## src/rtl/sat_difference_if.sv

```systemverilog
// sat_difference_if: sample-in / result-out bundle of the saturating differentiator.
// master drives clear/in_valid/in_data and observes the result side;
// slave is the datapath side (consumes samples, produces results).
//
// Signals:
//   clear     synchronous flush of delay line, counter and output valid
//   in_valid  in_data carries a new sample this cycle
//   in_data   signed input sample x[n]
//   out_valid single-cycle pulse per accepted sample
//   out_data  signed saturated difference (held between results)
//   sat_flag  result was clamped (qualified by out_valid, held otherwise)
//   primed    at least D samples accepted since reset/clear
interface sat_difference_if #(
    parameter int N = 4
);
    logic         clear;
    logic         in_valid;
    logic [N-1:0] in_data;
    logic         out_valid;
    logic [N-1:0] out_data;
    logic         sat_flag;
    logic         primed;

    modport master (
        output clear,
        output in_valid,
        output in_data,
        input  out_valid,
        input  out_data,
        input  sat_flag,
        input  primed
    );

    modport slave (
        input  clear,
        input  in_valid,
        input  in_data,
        output out_valid,
        output out_data,
        output sat_flag,
        output primed
    );
endinterface

```

## src/rtl/sat_difference.sv

```systemverilog
// Streaming saturating comb stage: y[n] = x[n] - x[n-D], symmetric clamp to +/-(2^(N-1)-1).
// Latency: 1 cycle from accepting edge to registered result; one sample per cycle.
// Backpressure: none; every in_valid cycle without clear is accepted.
//
// Ports:
//   clk    rising-edge clock
//   rst_n  asynchronous active-low reset (zeroes delay line, counter, outputs)
//   bus    sat_difference_if.slave: clear, in_valid, in_data -> out_valid, out_data,
//          sat_flag, primed
module sat_difference #(
    parameter int N = 4,
    parameter int D = 1
) (
    input  logic            clk,
    input  logic            rst_n,
    sat_difference_if.slave bus
);

    localparam int            CW       = $clog2(D + 1);
    localparam logic [CW-1:0] CNT_LAST = CW'(D - 1);
    // Symmetric limits: the most negative two's-complement code is never emitted.
    localparam logic [N-1:0]  POS_MAX  = {1'b0, {(N-1){1'b1}}};
    localparam logic [N-1:0]  NEG_MAX  = {1'b1, {(N-2){1'b0}}, 1'b1};

    typedef enum logic {
        FILL = 1'b0,
        RUN  = 1'b1
    } state_t;

    state_t        state;
    state_t        state_nxt;
    logic [CW-1:0] cnt;
    logic [CW-1:0] cnt_nxt;

    // taps[0] is the most recently accepted sample; taps[D-1] is x[n-D].
    // Zero-filled on reset/clear, so the tap is naturally 0 until D accepts.
    logic [N-1:0]  taps [D];

    logic          accept;
    logic [N:0]    diff;
    logic          sat_pos;
    logic          sat_neg;
    logic [N-1:0]  res_dat;
    logic          res_sat;

    logic          out_valid_q;
    logic [N-1:0]  out_data_q;
    logic          sat_flag_q;

    assign accept = bus.in_valid && !bus.clear;

    // Difference at N+1 bits so it cannot wrap before the clamp decision.
    always_comb begin
        diff = {bus.in_data[N-1], bus.in_data} - {taps[D-1][N-1], taps[D-1]};
    end

    // Positive clamp: the two top bits disagree with a positive sign (diff >= 2^(N-1)).
    // Negative clamp: true overflow below -2^(N-1), or exactly -2^(N-1) (top two
    // bits set, rest zero), which lies outside the symmetric range.
    always_comb begin
        sat_pos = !diff[N] && diff[N-1];
        sat_neg = diff[N] && (!diff[N-1] || (diff[N-2:0] == '0));
        res_dat = diff[N-1:0];
        res_sat = 1'b0;
        if (sat_pos) begin
            res_dat = POS_MAX;
            res_sat = 1'b1;
        end else if (sat_neg) begin
            res_dat = NEG_MAX;
            res_sat = 1'b1;
        end
    end

    // Delay line: shifts only on accept.
    always_ff @(posedge clk or negedge rst_n) begin
        if (!rst_n) begin
            for (int i = 0; i < D; i++) begin
                taps[i] <= '0;
            end
        end else if (bus.clear) begin
            for (int i = 0; i < D; i++) begin
                taps[i] <= '0;
            end
        end else if (accept) begin
            taps[0] <= bus.in_data;
            for (int i = 1; i < D; i++) begin
                taps[i] <= taps[i-1];
            end
        end
    end

    // FILL counts accepts up to D; the D-th accept moves to RUN, which is
    // left only through clear or reset. The counter therefore stops at D.
    always_ff @(posedge clk or negedge rst_n) begin
        if (!rst_n) begin
            state <= FILL;
            cnt   <= '0;
        end else begin
            state <= state_nxt;
            cnt   <= cnt_nxt;
        end
    end

    always_comb begin
        state_nxt = state;
        cnt_nxt   = cnt;
        if (bus.clear) begin
            state_nxt = FILL;
            cnt_nxt   = '0;
        end else if (accept) begin
            case (state)
                FILL: begin
                    cnt_nxt = cnt + CW'(1);
                    if (cnt == CNT_LAST) begin
                        state_nxt = RUN;
                    end
                end
                RUN: begin
                    cnt_nxt = cnt;
                end
                default: begin
                    state_nxt = FILL;
                    cnt_nxt   = '0;
                end
            endcase
        end
    end

    // Result register: out_data/sat_flag hold the last result between accepts.
    always_ff @(posedge clk or negedge rst_n) begin
        if (!rst_n) begin
            out_valid_q <= 1'b0;
            out_data_q  <= '0;
            sat_flag_q  <= 1'b0;
        end else if (bus.clear) begin
            out_valid_q <= 1'b0;
            out_data_q  <= '0;
            sat_flag_q  <= 1'b0;
        end else if (accept) begin
            out_valid_q <= 1'b1;
            out_data_q  <= res_dat;
            sat_flag_q  <= res_sat;
        end else begin
            out_valid_q <= 1'b0;
        end
    end

    assign bus.out_valid = out_valid_q;
    assign bus.out_data  = out_data_q;
    assign bus.sat_flag  = sat_flag_q;
    assign bus.primed    = (state == RUN);

endmodule

```

## src/flat_wrapper.sv

```systemverilog
// flat-port wrapper written by rule: the top's interface ports become plain ports
module sat_difference_flat 
#(
    parameter int N = 4,
    parameter int D = 1
)
  (clk, rst_n, bus_clear, bus_in_valid, bus_in_data, bus_out_valid, bus_out_data, bus_sat_flag, bus_primed);
  sat_difference_if #(.N(N)) bus_i ();
  input  logic clk;
  input  logic rst_n;
  input wire logic [$bits(bus_i.clear)-1:0] bus_clear;
  input wire logic [$bits(bus_i.in_valid)-1:0] bus_in_valid;
  input wire logic [$bits(bus_i.in_data)-1:0] bus_in_data;
  output wire logic [$bits(bus_i.out_valid)-1:0] bus_out_valid;
  output wire logic [$bits(bus_i.out_data)-1:0] bus_out_data;
  output wire logic [$bits(bus_i.sat_flag)-1:0] bus_sat_flag;
  output wire logic [$bits(bus_i.primed)-1:0] bus_primed;
  assign bus_i.clear = bus_clear;
  assign bus_i.in_valid = bus_in_valid;
  assign bus_i.in_data = bus_in_data;
  assign bus_out_valid = bus_i.out_valid;
  assign bus_out_data = bus_i.out_data;
  assign bus_sat_flag = bus_i.sat_flag;
  assign bus_primed = bus_i.primed;
  sat_difference #(.N(N), .D(D)) u_core (.clk(clk), .rst_n(rst_n), .bus(bus_i));
endmodule
```

## config.mk

```make
export PLATFORM = ihp-sg13g2
export DESIGN_NAME = sat_difference_flat
export DESIGN_NICKNAME = d
export VERILOG_FILES = /design/src/rtl/sat_difference_if.sv /design/src/rtl/sat_difference.sv /design/src/flat_wrapper.sv
export SDC_FILE = /design/constraint.sdc
export NUM_CORES = 1
export LEC_CHECK = 0
export ABC_AREA = 1
export BUFFER_PORTS_ARGS = -buffer_cell sg13g2_buf_2
export CAP_MARGIN = 20
export CORE_AREA = 25 25 88 91
export DETAILED_ROUTE_END_ITERATION = 6
export DIE_AREA = 0 0 113 116
export HOLD_SLACK_MARGIN = 0.06
export SYNTH_ARGS = -nofsm -noshare
export SYNTH_HDL_FRONTEND = slang
export SYNTH_SLANG_ARGS = --single-unit
```

## constraint.sdc

```tcl
create_clock -name clk -period 1.1 [get_ports clk]
set_clock_uncertainty 0.05 [all_clocks]
set_input_delay 0.165 -clock clk [delete_from_list [all_inputs] [get_ports clk]]
set_output_delay 0.165 -clock clk [all_outputs]
set_load 0.01 [all_outputs]
```

# Word level (Yosys, flattened, before mapping)
# Index checks and enable logic that the tools add are counted.
[classes]
add_sub_neg = 2
multipliers = 0
div = 0
n_lt_le_gt_ge = 0
n_eq_ne = 1
shifts = 0
n_mux = 19
bitwise_logic = 0
reduce_logical = 10
[op_table]
columns = ["op", "n"]
rows = [
  ["$mux W4", 6],
  ["$mux W1", 13],
  ["$sub A4 B4 Y5", 1],
  ["$logic_and A1 B1 Y1", 3],
  ["$logic_not A1 Y1", 3],
  ["$logic_not A3 Y1", 1],
  ["$ne A2 B2 Y1 const B", 1],
  ["$reduce_and A2 Y1", 1],
  ["$reduce_bool A2 Y1", 1],
  ["$add A1 B1 Y1 const B", 1],
  ["$logic_or A1 B1 Y1", 1],
]
[word_totals]
register_bits = 12
latch_bits = 0
mem_bits_rw = 0
romBits = 0
output_inout_bits = 7
word_cells = 38
memories = 0

# Depth between registers and ports, before layout
# Gate-level depths: netlist (run 1).
[depth]
depth_word = 8
mapped_depth = 14
mapped_depth_nobuf = 14

# Worst setup path after synthesis (run 1)
# OpenSTA, ideal clock, no wires.
[synth_timing]
path_kind = "register to register"
startpoint = "reg u_core.taps[0] (netlist bit)"
endpoint = "reg u_core.out_data_q[1] (netlist: u_core.bus.out_data[1])"
arrival_time_ns = 0.786
required_time_ns = 0.931
slack_ns = 0.145
path_stages_with_launch = 12
path_buffers = 0
path_cell_list = "dfrbpq_1 -> inv_2 -> nor2_2 -> o21ai_1 -> nand2_1 -> nand3_1 -> o21ai_1 -> nand2_2 -> nand2_1 -> nand2_1 -> nand2_1 -> nand2_1"
[synth_via]
elab_chain_len = 8
[synth_rtl]
columns = ["element", "line_no", "text"]
rows = [
  ["start: declaration", "sat_difference.sv:37", "logic [N-1:0] taps [D];"],
  ["start signal: indexed assignment", "sat_difference.sv:87", "taps[i] <= taps[i-1];"],
  ["$sub A4 B4 Y5 (*)", "sat_difference.sv:54", "diff = {bus.in_data[N-1], bus.in_data} - {taps[D-1][N-1], taps[D-1]};"],
  ["$logic_not A3 Y1 or $logic_not A1 Y1 (tied branches)", "sat_difference.sv:62", "sat_neg = diff[N] && (!diff[N-1] || (diff[N-2:0] == '0));"],
  ["$logic_or A1 B1 Y1", "sat_difference.sv:62", ""],
  ["$logic_and A1 B1 Y1", "sat_difference.sv:62", ""],
  ["$mux W4", "sat_difference.sv:68", "end else if (sat_neg) begin"],
  ["$mux W4 (*)", "sat_difference.sv:65", "if (sat_pos) begin"],
  ["$mux W4 (*)", "sat_difference.sv:139", "end else if (accept) begin"],
  ["$mux W4 (*)", "sat_difference.sv:135", "end else if (bus.clear) begin"],
  ["end signal: assignment", "sat_difference.sv:141", "out_data_q <= res_dat;"],
  ["end: declaration", "sat_difference.sv:47", "logic [N-1:0] out_data_q;"],
]
# Mark *: on every way between the ends. The rest lies on a longest branch, timed or not. The select of a mux whose other input is x is not followed.
# A chain may end at the register's enable or synchronous reset.

# Worst setup path in the final report (run 1)
[layout_timing]
startpoint = "reg u_core.taps[1] (netlist bit)"
endpoint = "reg u_core.out_data_q[1] (netlist: u_core.bus.out_data[1])"
# Same word-level chain as after synthesis.

==> results.py, run 1 <==
metrics = {
    "pwr": {
        "power_per_cell_area_nw_per_um2": 658,
        "power.static_leakage_nw": 166,
        "finalPower_uw": 905,
        "maximum_vdd_ir_drop_v": 0.00287,
    },
    "yosys": {
        "netlist_top_cells_count": "nand2_1 (27), inv_1 (16), dfrbpq_1 (12), o21ai_1 (9)",
        "leading_cell_type_by_number_of_instances_after_synthesis": "nand2_1",
        "synth.cell_area_sq_um": 1180,
        "synth-seq-area-share_pct": 49.9,
        "yosys-top-cells-area": "dfrbpq_1 (50%), nand2_1 (17%), inv_1 (7.4%)",
        "dominantRegCellSynth": "dfrbpq_1",
        "count_of_state_elements_after_synthesis": 12,
        "post_synthesis_cell_type_count": 14,
        "synth_nets": 93,
        "post_synth.cell_area_avg_sq_um": 13.9,
        "ys.warnings.count": 1,
        "synth_cells": 85,
        "netlist.top_cell.by_area": "dfrbpq_1",
        "share_of_yosys_cell_area_claimed_by_the_top_area_cell_type_pct": 49.9,
    },
    "critical_path": {
        "crit_start": "u_core.taps[1]$_DFFE_PN0P_",
        "reg2reg_depth": 11,
        "regToRegEndpoint": "u_core.bus.out_data[1]$_DFFE_PN0P_",
        "setup.worst_path.end": "u_core.bus.out_data[1]$_DFFE_PN0P_",
        "critPathKind": "reg2reg",
        "reg2reg_setup_slack_ns": 0.04,
        "worstPathArrival_ns": 1.07,
        "r2r_start": "u_core.taps[1]$_DFFE_PN0P_",
        "slowest_delay_ns": 0.22,
        "critical-path-slowest-cell": "dfrbpq_2",
        "timing.critical_path.mode_cell": "nand2_1",
        "crit_chain": "inv_2 > nor2_2 > o21ai_1 > nand2_1 > nand3_1 > o21ai_1 > nand2_2 > nand2_1 > nand2_1 > nand2_1 > nand2_1",
        "timing.critical_path.required_ns": 1.11,
        "worstSetupStartpointType": "flop",
        "timing.critical_path.to_type": "flop",
        "path_max_fanout": 3,
    },
    "sta": {
        "drv_fanout": 0,
        "worst_slack_ns": 0.0367,
        "setup_viol": 0,
        "grt_setup_unrepaired": "yes",
        "timing.slew.headroom_pct": 94.0,
        "worst-slew-pin-transition_ns": 0.151,
        "post-route-period-util_pct": 96.7,
        "fmax_mhz": 940,
        "finalHoldViolCount": 0,
        "slew_violations": 0,
        "hold-worst-slack_ns": 0.125,
        "final_period_minus_worst_setup_slack_ns": 1.06,
    },
    "routing": {
        "route.antenna.remaining_nets": 0,
        "viasPerCell": 5.02,
        "drt_pass_1_iters": 2,
        "finalWirelength_microns": 2080,
        "drt-initial-drc-count": 22,
        "routed-via-count": 532,
        "wl_per_cell_microns": 19.6,
        "post-route-drc-count": 0,
    },
    "global_route": {
        "grt_pass1_vias": 576,
        "grt_antenna_before_repair": 0,
        "top_usage_layer": "Metal2",
        "grt_max_degree": 9,
        "global_route.overflow_total": 0,
        "gr-usage-metal4_pct": 0,
        "grt_usage_pct": 2.42,
        "grtUsagemetal2_pct": 6.22,
        "grt_pass1_wl_microns": 3450,
        "globalRoutemetal3Util_pct": 3.70,
    },
    "clock_network": {
        "cts_num_sinks": 12,
        "ctsHoldBuffers": 0,
        "clkLatencyLatePin_ns": 0.17,
        "numCtsBuffers": 3,
        "tritoncts": "done",
        "postCtsSetupRepairBufs": 0,
        "clk_root_buffer_cell": "buf_2",
        "cts_max_level": 1,
        "cts.path.max_buffers": 2,
        "cts.clk_slew.worst_paths_ns": 0.07,
    },
    "place": {
        "placement.cell_area_sq_um": 1340,
        "hpwlAfterDp_microns": 1740,
        "dp_worst_setup_slack_ns": -0.00839,
        "place.gp.congestion": 0.508,
        "port-buffer-count": 14,
        "place_inst": 103,
    },
    "finish": {
        "stdcell_count": 106,
        "n_antenna_cell": 0,
        "postLayoutCellArea_sq_um": 1380,
        "layout-drive-gt1-share_pct": 28.3,
        "final_net_count": 116,
        "fillCellCount": 288,
        "area.growth.synth_to_final_pct": 16.8,
    },
    "floorplanning": {
        "fp.dieArea_sq_um": 13100,
        "core_sq_um": 4010,
        "chipWidth_microns": 113,
        "floorplan.rows": 17,
        "nWellTaps": 0,
        "pin_count": 15,
        "initial_core_util_pct": 29.4,
        "dieHeight_microns": 116,
    },
    "run": {
        "maximum_capacitance_violations": 0,
    },
    "min_path": {
        "timing.hold.worst.class": "in2reg",
        "holdCritStartpoint": "bus_in_data[2]",
    },
    "status": {
        "outcome": "finished, final reports clean",
    },
}
## area by class of cell
cell class / count / area [sq um] / area share [%]
inverters: 18 / 107 / 7.78
multi-input cells: 55 / 492 / 35.8
repair buffers: 18 / 158 / 11.5
clock buffers: 3 / 27.2 / 1.98
flip-flops and latches: 12 / 591 / 43.0
## state kept, by name, indices dropped and copies added (netlist names)
register	count
u_core.taps	4
u_core.bus.sat_flag	1
u_core.bus.primed	1
u_core.cnt	1
u_core.bus.out_data	4
u_core.bus.out_valid	1
## through the flow
step,setup TNS (ns),utilization (%)
6_report,0,34.3
5_1_grt,-0.425,34.3
4_1_cts,0,34.0
3_5_place_dp,-0.0160,33.3
3_3_place_gp,0,33.3
2_1_floorplan,0,-
## worst min path at each step
stage | cells past startpoint | to | slack (ns)
after CTS | 3 | u_core.taps[2]$_DFFE_PN0P_ | 0.12
after global placement | 2 | u_core.cnt$_DFFE_PN0P_ | 0.24
after detailed placement | 2 | u_core.cnt$_DFFE_PN0P_ | 0.24
after floorplan | 0 | u_core.bus.out_data[0]$_DFFE_PN0P_ | 0.21
final | 3 | u_core.taps[2]$_DFFE_PN0P_ | 0.12
after global routing | 3 | u_core.taps[2]$_DFFE_PN0P_ | 0.12
## repair_timing
action / in CTS / in global routing
pin swaps: 0 / 4
endpoints found under the setup margin: 2 / 5
resized for setup: 1 / 4
## power breakdown
| group | switching [mW] | internal (mW) |
|---|---|---|
| registers | 0.0112 | 0.626 |
| logic | 0.0756 | 0.0535 |
| clock network | 0.0838 | 0.0546 |
## critical path, delay by kind of cell, from the launching register on
family                 cells  cell delay, ns
AND/OR/NAND/NOR            8            0.48
buffers and inverters      1            0.04
AO/OA/AOI/OAI              2            0.16
flip-flops                 1            0.22
## logic make-up (layout without fill, tap and decap cells)
| family | count (synthesis) | after routing | share of synthesized area [%] |
|---|---|---|---|
| DFF | 12 | 12 | 49.9 |
| and+or+nand+nor | 37 | 37 | 24.8 |
| buffers and inverters | 18 | 39 | 8.94 |
| AOI/OAI and AO/OA | 13 | 13 | 10.2 |
| xor gates and xnor gates | 5 | 5 | 6.16 |
## cell usage in the layout (no fill, tap or decap), drive strengths merged
master	Yosys	final
nand2	28	28
buf	0	21
inv	18	18
dfrbpq	12	12
o21ai	9	9
nor2	6	6
xnor2	4	4
nand3	3	3
a21oi	3	3
xor2	1	1
a22oi	1	1
## per-layer routing
layer	wire length (microns)	share of wire [%]
Metal2	1170	56
Metal3	890	43
Metal4	16	0.77
Metal5	0	0
No activity file was read; power rests on OpenSTA's default activity.
==> inputs of run 2 (changes only) <==
- CELL_PAD_IN_SITES_DETAIL_PLACEMENT: default -> 1
- CELL_PAD_IN_SITES_GLOBAL_PLACEMENT: default -> 1
- PLACE_DENSITY_LB_ADDON: default -> 0.1
==> run 2 against run 1 <==
  * Core utilization grew 1.9 points
  * Sequential cell count is the same
  * Hold slack got worse by 0.0039 ns
  * Non-clock buffer count grew 5
  * Register-to-register slack got worse by 0.02 ns
  * Power up 3.0%
  * Critical path depth unchanged
  * Final cell count grew 4.7%
  * Die area unchanged
  * First-iteration DRC count unchanged
  * Clock power increased by 6%
  * Via count is 6.8% higher
  * Critical path type unchanged
  * Largest cell class unchanged
  * Largest power group unchanged
==> results.py, run 2 (synthesis results as in run 1) <==
metrics = {
    "global_route": {
        "grt_antenna_before_repair": 0,
        "grt_pass1_vias": 637,
        "grt_pass1_wl_microns": 3910,
        "global_route.overflow_total": 0,
        "grt_usage_pct": 2.76,
        "grt_max_degree": 9,
    },
    "routing": {
        "routed-via-count": 568,
        "wl_per_cell_microns": 21.9,
        "route.antenna.remaining_nets": 0,
        "viasPerCell": 5.12,
        "finalWirelength_microns": 2430,
        "drt_pass_1_iters": 4,
        "drt-initial-drc-count": 22,
        "post-route-drc-count": 0,
    },
    "sta": {
        "setup_viol": 0,
        "finalHoldViolCount": 0,
        "slew_violations": 0,
        "tns_ns": 0,
        "worst_slack_ns": 0.0200,
        "post-route-period-util_pct": 98.2,
        "timing.slew.headroom_pct": 93.2,
        "final_period_minus_worst_setup_slack_ns": 1.08,
        "worst-slew-pin-transition_ns": 0.170,
        "drv_fanout": 0,
        "grt_setup_unrepaired": "yes",
        "fmax_mhz": 926,
    },
    "critical_path": {
        "worstPathArrival_ns": 1.10,
        "setup.worst_path.end": "u_core.bus.out_data[1]$_DFFE_PN0P_",
        "path_max_fanout": 3,
        "worstSetupStartpointType": "flop",
        "r2r_start": "u_core.taps[1]$_DFFE_PN0P_",
        "reg2reg_depth": 11,
        "timing.critical_path.to_type": "flop",
        "critPathKind": "reg2reg",
        "regToRegEndpoint": "u_core.bus.out_data[1]$_DFFE_PN0P_",
        "crit_start": "u_core.taps[1]$_DFFE_PN0P_",
        "reg2reg_setup_slack_ns": 0.02,
        "timing.critical_path.required_ns": 1.12,
    },
    "place": {
        "port-buffer-count": 14,
        "dp_worst_setup_slack_ns": -0.0202,
        "placement.cell_area_sq_um": 1350,
        "hpwlAfterDp_microns": 1930,
        "place.gp.congestion": 0.501,
    },
    "finish": {
        "postLayoutCellArea_sq_um": 1450,
        "area.growth.synth_to_final_pct": 23.3,
        "seqCellArea_sq_um": 591,
        "layout-drive-gt1-share_pct": 36.9,
        "most-common-layout-cells": "buf_2 (18), nand2_1 (16), inv_1 (14), nand2_2 (12), dfrbpq_1 (10)",
        "final_common_cell": "buf_2",
        "final_net_count": 121,
        "fillCellCount": 312,
        "utilization_pct": 36.2,
        "n_antenna_cell": 0,
        "multi_input_combinational_cell_area_sq_um": 530,
    },
    "clock_network": {
        "cts.path.max_buffers": 2,
        "cts.clk_slew.worst_paths_ns": 0.07,
        "clkLatencyLatePin_ns": 0.17,
        "tritoncts": "done",
        "numCtsBuffers": 3,
        "cts_max_level": 1,
        "clk_root_buffer_cell": "buf_2",
        "cts_num_sinks": 12,
        "ctsHoldBuffers": 0,
    },
    "floorplanning": {
        "fp.dieArea_sq_um": 13100,
        "dieHeight_microns": 116,
        "floorplan.rows": 17,
        "core_sq_um": 4010,
        "pin_count": 15,
        "initial_core_util_pct": 29.4,
        "nWellTaps": 0,
        "chipWidth_microns": 113,
    },
    "pwr": {
        "power_per_cell_area_nw_per_um2": 642,
        "maximum_vdd_ir_drop_v": 0.00390,
        "power.static_leakage_nw": 155,
        "finalPower_uw": 932,
    },
    "run": {
        "maximum_capacitance_violations": 0,
    },
    "min_path": {
        "worst_hold_path.num_cells": 3,
        "timing.hold.worst.class": "in2reg",
    },
    "status": {
        "outcome": "finished, final reports clean",
    },
}
==> run 2: layout make-up <==
cell class | instances | area share, %
inverter | 18 | 7.50
timing repair buffer | 23 | 13.4
sequential | 12 | 40.7
clock buffer | 3 | 1.88
multi-input combinational | 55 | 36.5
==> run 2: critical path, cell delays in order, from the launching register on <==
cell      delay [ns]
dfrbpq_2        0.22
inv_2           0.04
nor2_2          0.06
o21ai_1         0.07
nand2_1         0.06
nand3_1         0.11
o21ai_1         0.09
nand2_2         0.11
nand2_2         0.05
nand2_2         0.05
nand2_2         0.03
nand2_1         0.05
==> run 2: how the worst min path moves through the flow <==
stage	start	slack, ns	endpoint
final	bus_in_data[2]	0.12	u_core.taps[2]$_DFFE_PN0P_
after global routing	bus_in_data[3]	0.1	u_core.taps[3]$_DFFE_PN0P_
after global placement	u_core.bus.out_data[1]$_DFFE_PN0P_	0.24	u_core.bus.out_data[1]$_DFFE_PN0P_
after detailed placement	u_core.bus.out_data[1]$_DFFE_PN0P_	0.24	u_core.bus.out_data[1]$_DFFE_PN0P_
after CTS	bus_in_data[3]	0.11	u_core.taps[3]$_DFFE_PN0P_
after floorplan	rst_n	0.21	u_core.bus.out_data[0]$_DFFE_PN0P_
==> run 2: routing by layer <==
metal / part of all wire, % / track usage [%] / vias to the layer above / wire, microns
Metal1: - / - / 321 / -
Metal2: 53 / 6.75 / 243 / 1290
Metal3: 46 / 4.48 / 4 / 1110
Metal4: 1.1 / 0 / 0 / 27
Metal5: 0 / 0 / - / 0
==> run 2: stage by stage <==
stage                     cells  hold WS, ns
after global routing        111       0.0991
after floorplan              85        0.207
after CTS                   108        0.111
after global placement      105        0.236
final                       111        0.121
after detailed placement    105        0.236
==> run 2: timing repair <==
item | CTS | global route
resized for setup | 0 | 16
setup buffers | 0 | 4
setup endpoints to repair | 0 | 5
==> run 2: where the power goes <==
group          total (mW)  internal [mW]  switching (mW)
Sequential          0.637          0.625          0.0118
Clock               0.147         0.0548          0.0918
Combinational       0.148         0.0610          0.0870
Total               0.932          0.741           0.191
==> inputs of run 3 (changes only) <==
- CORE_AREA: 25 25 88 91 -> 20 20 83 86
- DIE_AREA: 0 0 113 116 -> 0 0 103 106
==> run 3 against run 2 <==
  * Hold slack gained 0.0074 ns
  * Highest routed layer unchanged
  * Maximum frequency shrank 1.0%
  * Clock power is essentially flat
  * Global-route usage grew 0.39 points
  * Routed wire length shrank 7.8%
  * Combinational power shrank 3%
  * Critical endpoint is now u_core.bus.sat_flag$_DFFE_PN0P_
  * Clock-buffer cell count is the same
  * Final cell count grew 1.8%
==> results.py, run 3 (synthesis results as in run 1) <==
metrics = {
    "status": {
        "outcome": "finished, final reports clean",
    },
    "routing": {
        "drt_pass_1_iters": 3,
        "routed-via-count": 595,
        "viasPerCell": 5.27,
        "drt-initial-drc-count": 25,
        "finalWirelength_microns": 2240,
        "wl_per_cell_microns": 19.8,
        "route.antenna.remaining_nets": 0,
        "post-route-drc-count": 0,
    },
    "finish": {
        "seqCellArea_sq_um": 591,
        "most-common-layout-cells": "nand2_1 (23), buf_2 (18), inv_1 (15), buf_1 (10), dfrbpq_1 (10)",
        "stdcell_count": 113,
        "layout-drive-gt1-share_pct": 28.3,
        "final_net_count": 123,
        "fillCellCount": 294,
        "postLayoutCellArea_sq_um": 1430,
        "multi_input_combinational_cell_area_sq_um": 499,
        "area.growth.synth_to_final_pct": 21.7,
        "utilization_pct": 38.0,
        "final_common_cell": "nand2_1",
        "n_antenna_cell": 0,
    },
    "sta": {
        "worst_slack_ns": 0.00859,
        "timing.slew.headroom_pct": 93.6,
        "tns_ns": 0,
        "fmax_mhz": 916,
        "post-route-period-util_pct": 99.2,
        "drv_fanout": 0,
        "final_period_minus_worst_setup_slack_ns": 1.09,
        "worst-slew-pin-transition_ns": 0.161,
        "finalHoldViolCount": 0,
        "grt_setup_unrepaired": "yes",
        "setup_viol": 0,
        "hold-worst-slack_ns": 0.128,
        "slew_violations": 0,
    },
    "critical_path": {
        "critical-path-slowest-cell": "dfrbpq_2",
        "regToRegEndpoint": "u_core.bus.sat_flag$_DFFE_PN0P_",
        "crit_start": "u_core.taps[1]$_DFFE_PN0P_",
        "timing.critical_path.depth": 9,
        "slowest_delay_ns": 0.22,
        "worst_path_dominant_cell_family": "simple AND/OR/NAND/NOR gates",
        "r2r_start": "u_core.taps[1]$_DFFE_PN0P_",
        "crit_chain": "nand2_1 > a21oi_1 > xor2_1 > nand3_1 > nand2_2 > nand2_2 > nand2_1 > nand2_1 > o21ai_1",
        "worstPathArrival_ns": 1.08,
        "timing.critical_path.to_type": "flop",
        "reg2reg_setup_slack_ns": 0.009,
        "critPathKind": "reg2reg",
        "worstSetupStartpointType": "flop",
        "path_max_fanout": 3,
        "timing.critical_path.mode_cell": "nand2_1",
        "reg2reg_depth": 9,
        "timing.critical_path.buf_inv": 0,
        "setup.worst_path.end": "u_core.bus.sat_flag$_DFFE_PN0P_",
        "timing.critical_path.required_ns": 1.09,
    },
    "floorplanning": {
        "fp.dieArea_sq_um": 10900,
        "initial_core_util_pct": 31.2,
        "pin_count": 15,
        "nWellTaps": 0,
        "floorplan.rows": 16,
        "chipWidth_microns": 103,
        "core_sq_um": 3770,
        "dieHeight_microns": 106,
    },
    "pwr": {
        "power_per_cell_area_nw_per_um2": 647,
        "pwr-share-seq_pct": 68.5,
        "power_frac_clock_pct": 16.1,
        "maximum_vdd_ir_drop_v": 0.00357,
        "power.net_switching_uw": 187,
        "internal_power_consumption_uw": 740,
        "power.static_leakage_nw": 140,
        "combinationalPowerShare_pct": 15.4,
        "power_switching_share_pct": 20.2,
        "finalPower_uw": 928,
    },
    "global_route": {
        "gr-usage-metal4_pct": 0,
        "grt_pass1_wl_microns": 3740,
        "global_route.overflow_total": 0,
        "grt_max_degree": 8,
        "globalRoutemetal3Util_pct": 4.94,
        "grtUsagemetal2_pct": 8.14,
        "grt_usage_pct": 3.15,
        "top_usage_layer": "Metal2",
        "grt_antenna_before_repair": 0,
        "grt_pass1_vias": 618,
    },
    "place": {
        "port-buffer-count": 14,
        "place.gp.congestion": 0.473,
        "dp_worst_setup_slack_ns": -0.0223,
        "placement.cell_area_sq_um": 1370,
        "place_inst": 108,
        "hpwlAfterDp_microns": 1770,
    },
    "min_path": {
        "worst_hold_path.num_cells": 3,
        "timing.hold.worst.class": "in2reg",
    },
    "clock_network": {
        "clkLatencyLatePin_ns": 0.17,
        "cts_max_level": 1,
        "ctsHoldBuffers": 0,
        "numCtsBuffers": 3,
        "clk_root_buffer_cell": "buf_2",
        "cts.path.max_buffers": 2,
        "cts.clk_slew.worst_paths_ns": 0.08,
        "cts_num_sinks": 12,
        "tritoncts": "done",
    },
    "run": {
        "maximum_capacitance_violations": 0,
    },
}
## run 3: cell types whose count changed in the layout (fill, tap and decap cells not counted)
cell	delta
nand2_2	-7
nand2_1	+7
buf_1	+2
a21oi_1	+1
inv_2	-1
inv_1	+1
a21oi_2	-1
## run 3: final cells by class
| type | instances | share of cell area, % |
|---|---|---|
| multi-input cells | 55 | 34.8 |
| repair buffers | 25 | 14.6 |
| flip-flops and latches | 12 | 41.3 |
| inverters | 18 | 7.47 |
| clock buffers | 3 | 1.90 |
## run 3: worst min path at each step
| stage | startpoint | end |
|---|---|---|
| after floorplan | rst_n | u_core.bus.out_data[0]$_DFFE_PN0P_ |
| after global placement | u_core.cnt$_DFFE_PN0P_ | u_core.cnt$_DFFE_PN0P_ |
| after detailed placement | u_core.bus.out_data[3]$_DFFE_PN0P_ | u_core.bus.out_data[3]$_DFFE_PN0P_ |
| after CTS | bus_in_data[2] | u_core.taps[2]$_DFFE_PN0P_ |
| after global routing | bus_clear | u_core.bus.out_valid$_DFF_PN0_ |
| final | bus_in_data[2] | u_core.taps[2]$_DFFE_PN0P_ |
## run 3: layer usage
metal   vias up  wire, microns
Metal5        -              0
Metal4        0             21
Metal3        4            998
Metal2      264           1220
Metal1      327              -
## run 3: repair_timing
item / in CTS / in global routing
pin swaps: 0 / 4
gates resized for setup: 2 / 5
endpoints found under the setup margin: 2 / 5
endpoints found under the hold margin: 0 / 0
setup buffers: 0 / 2
gates cloned: 0 / 0
## run 3: tightest hold or removal path: stages
cell	delay (ns)
buf_2	0.07
nand2_1	0.04
o21ai_1	0.05
## run 3: power by group through the flow
stage          clock [mW]  sequential [mW]  combinational [mW]
3_5_place_dp            0            0.647               0.135
2_1_floorplan           0            0.650              0.0697
6_report            0.150            0.636               0.143
5_1_grt             0.169            0.637               0.165
3_3_place_gp            0            0.646               0.134
4_1_cts             0.152            0.636               0.137
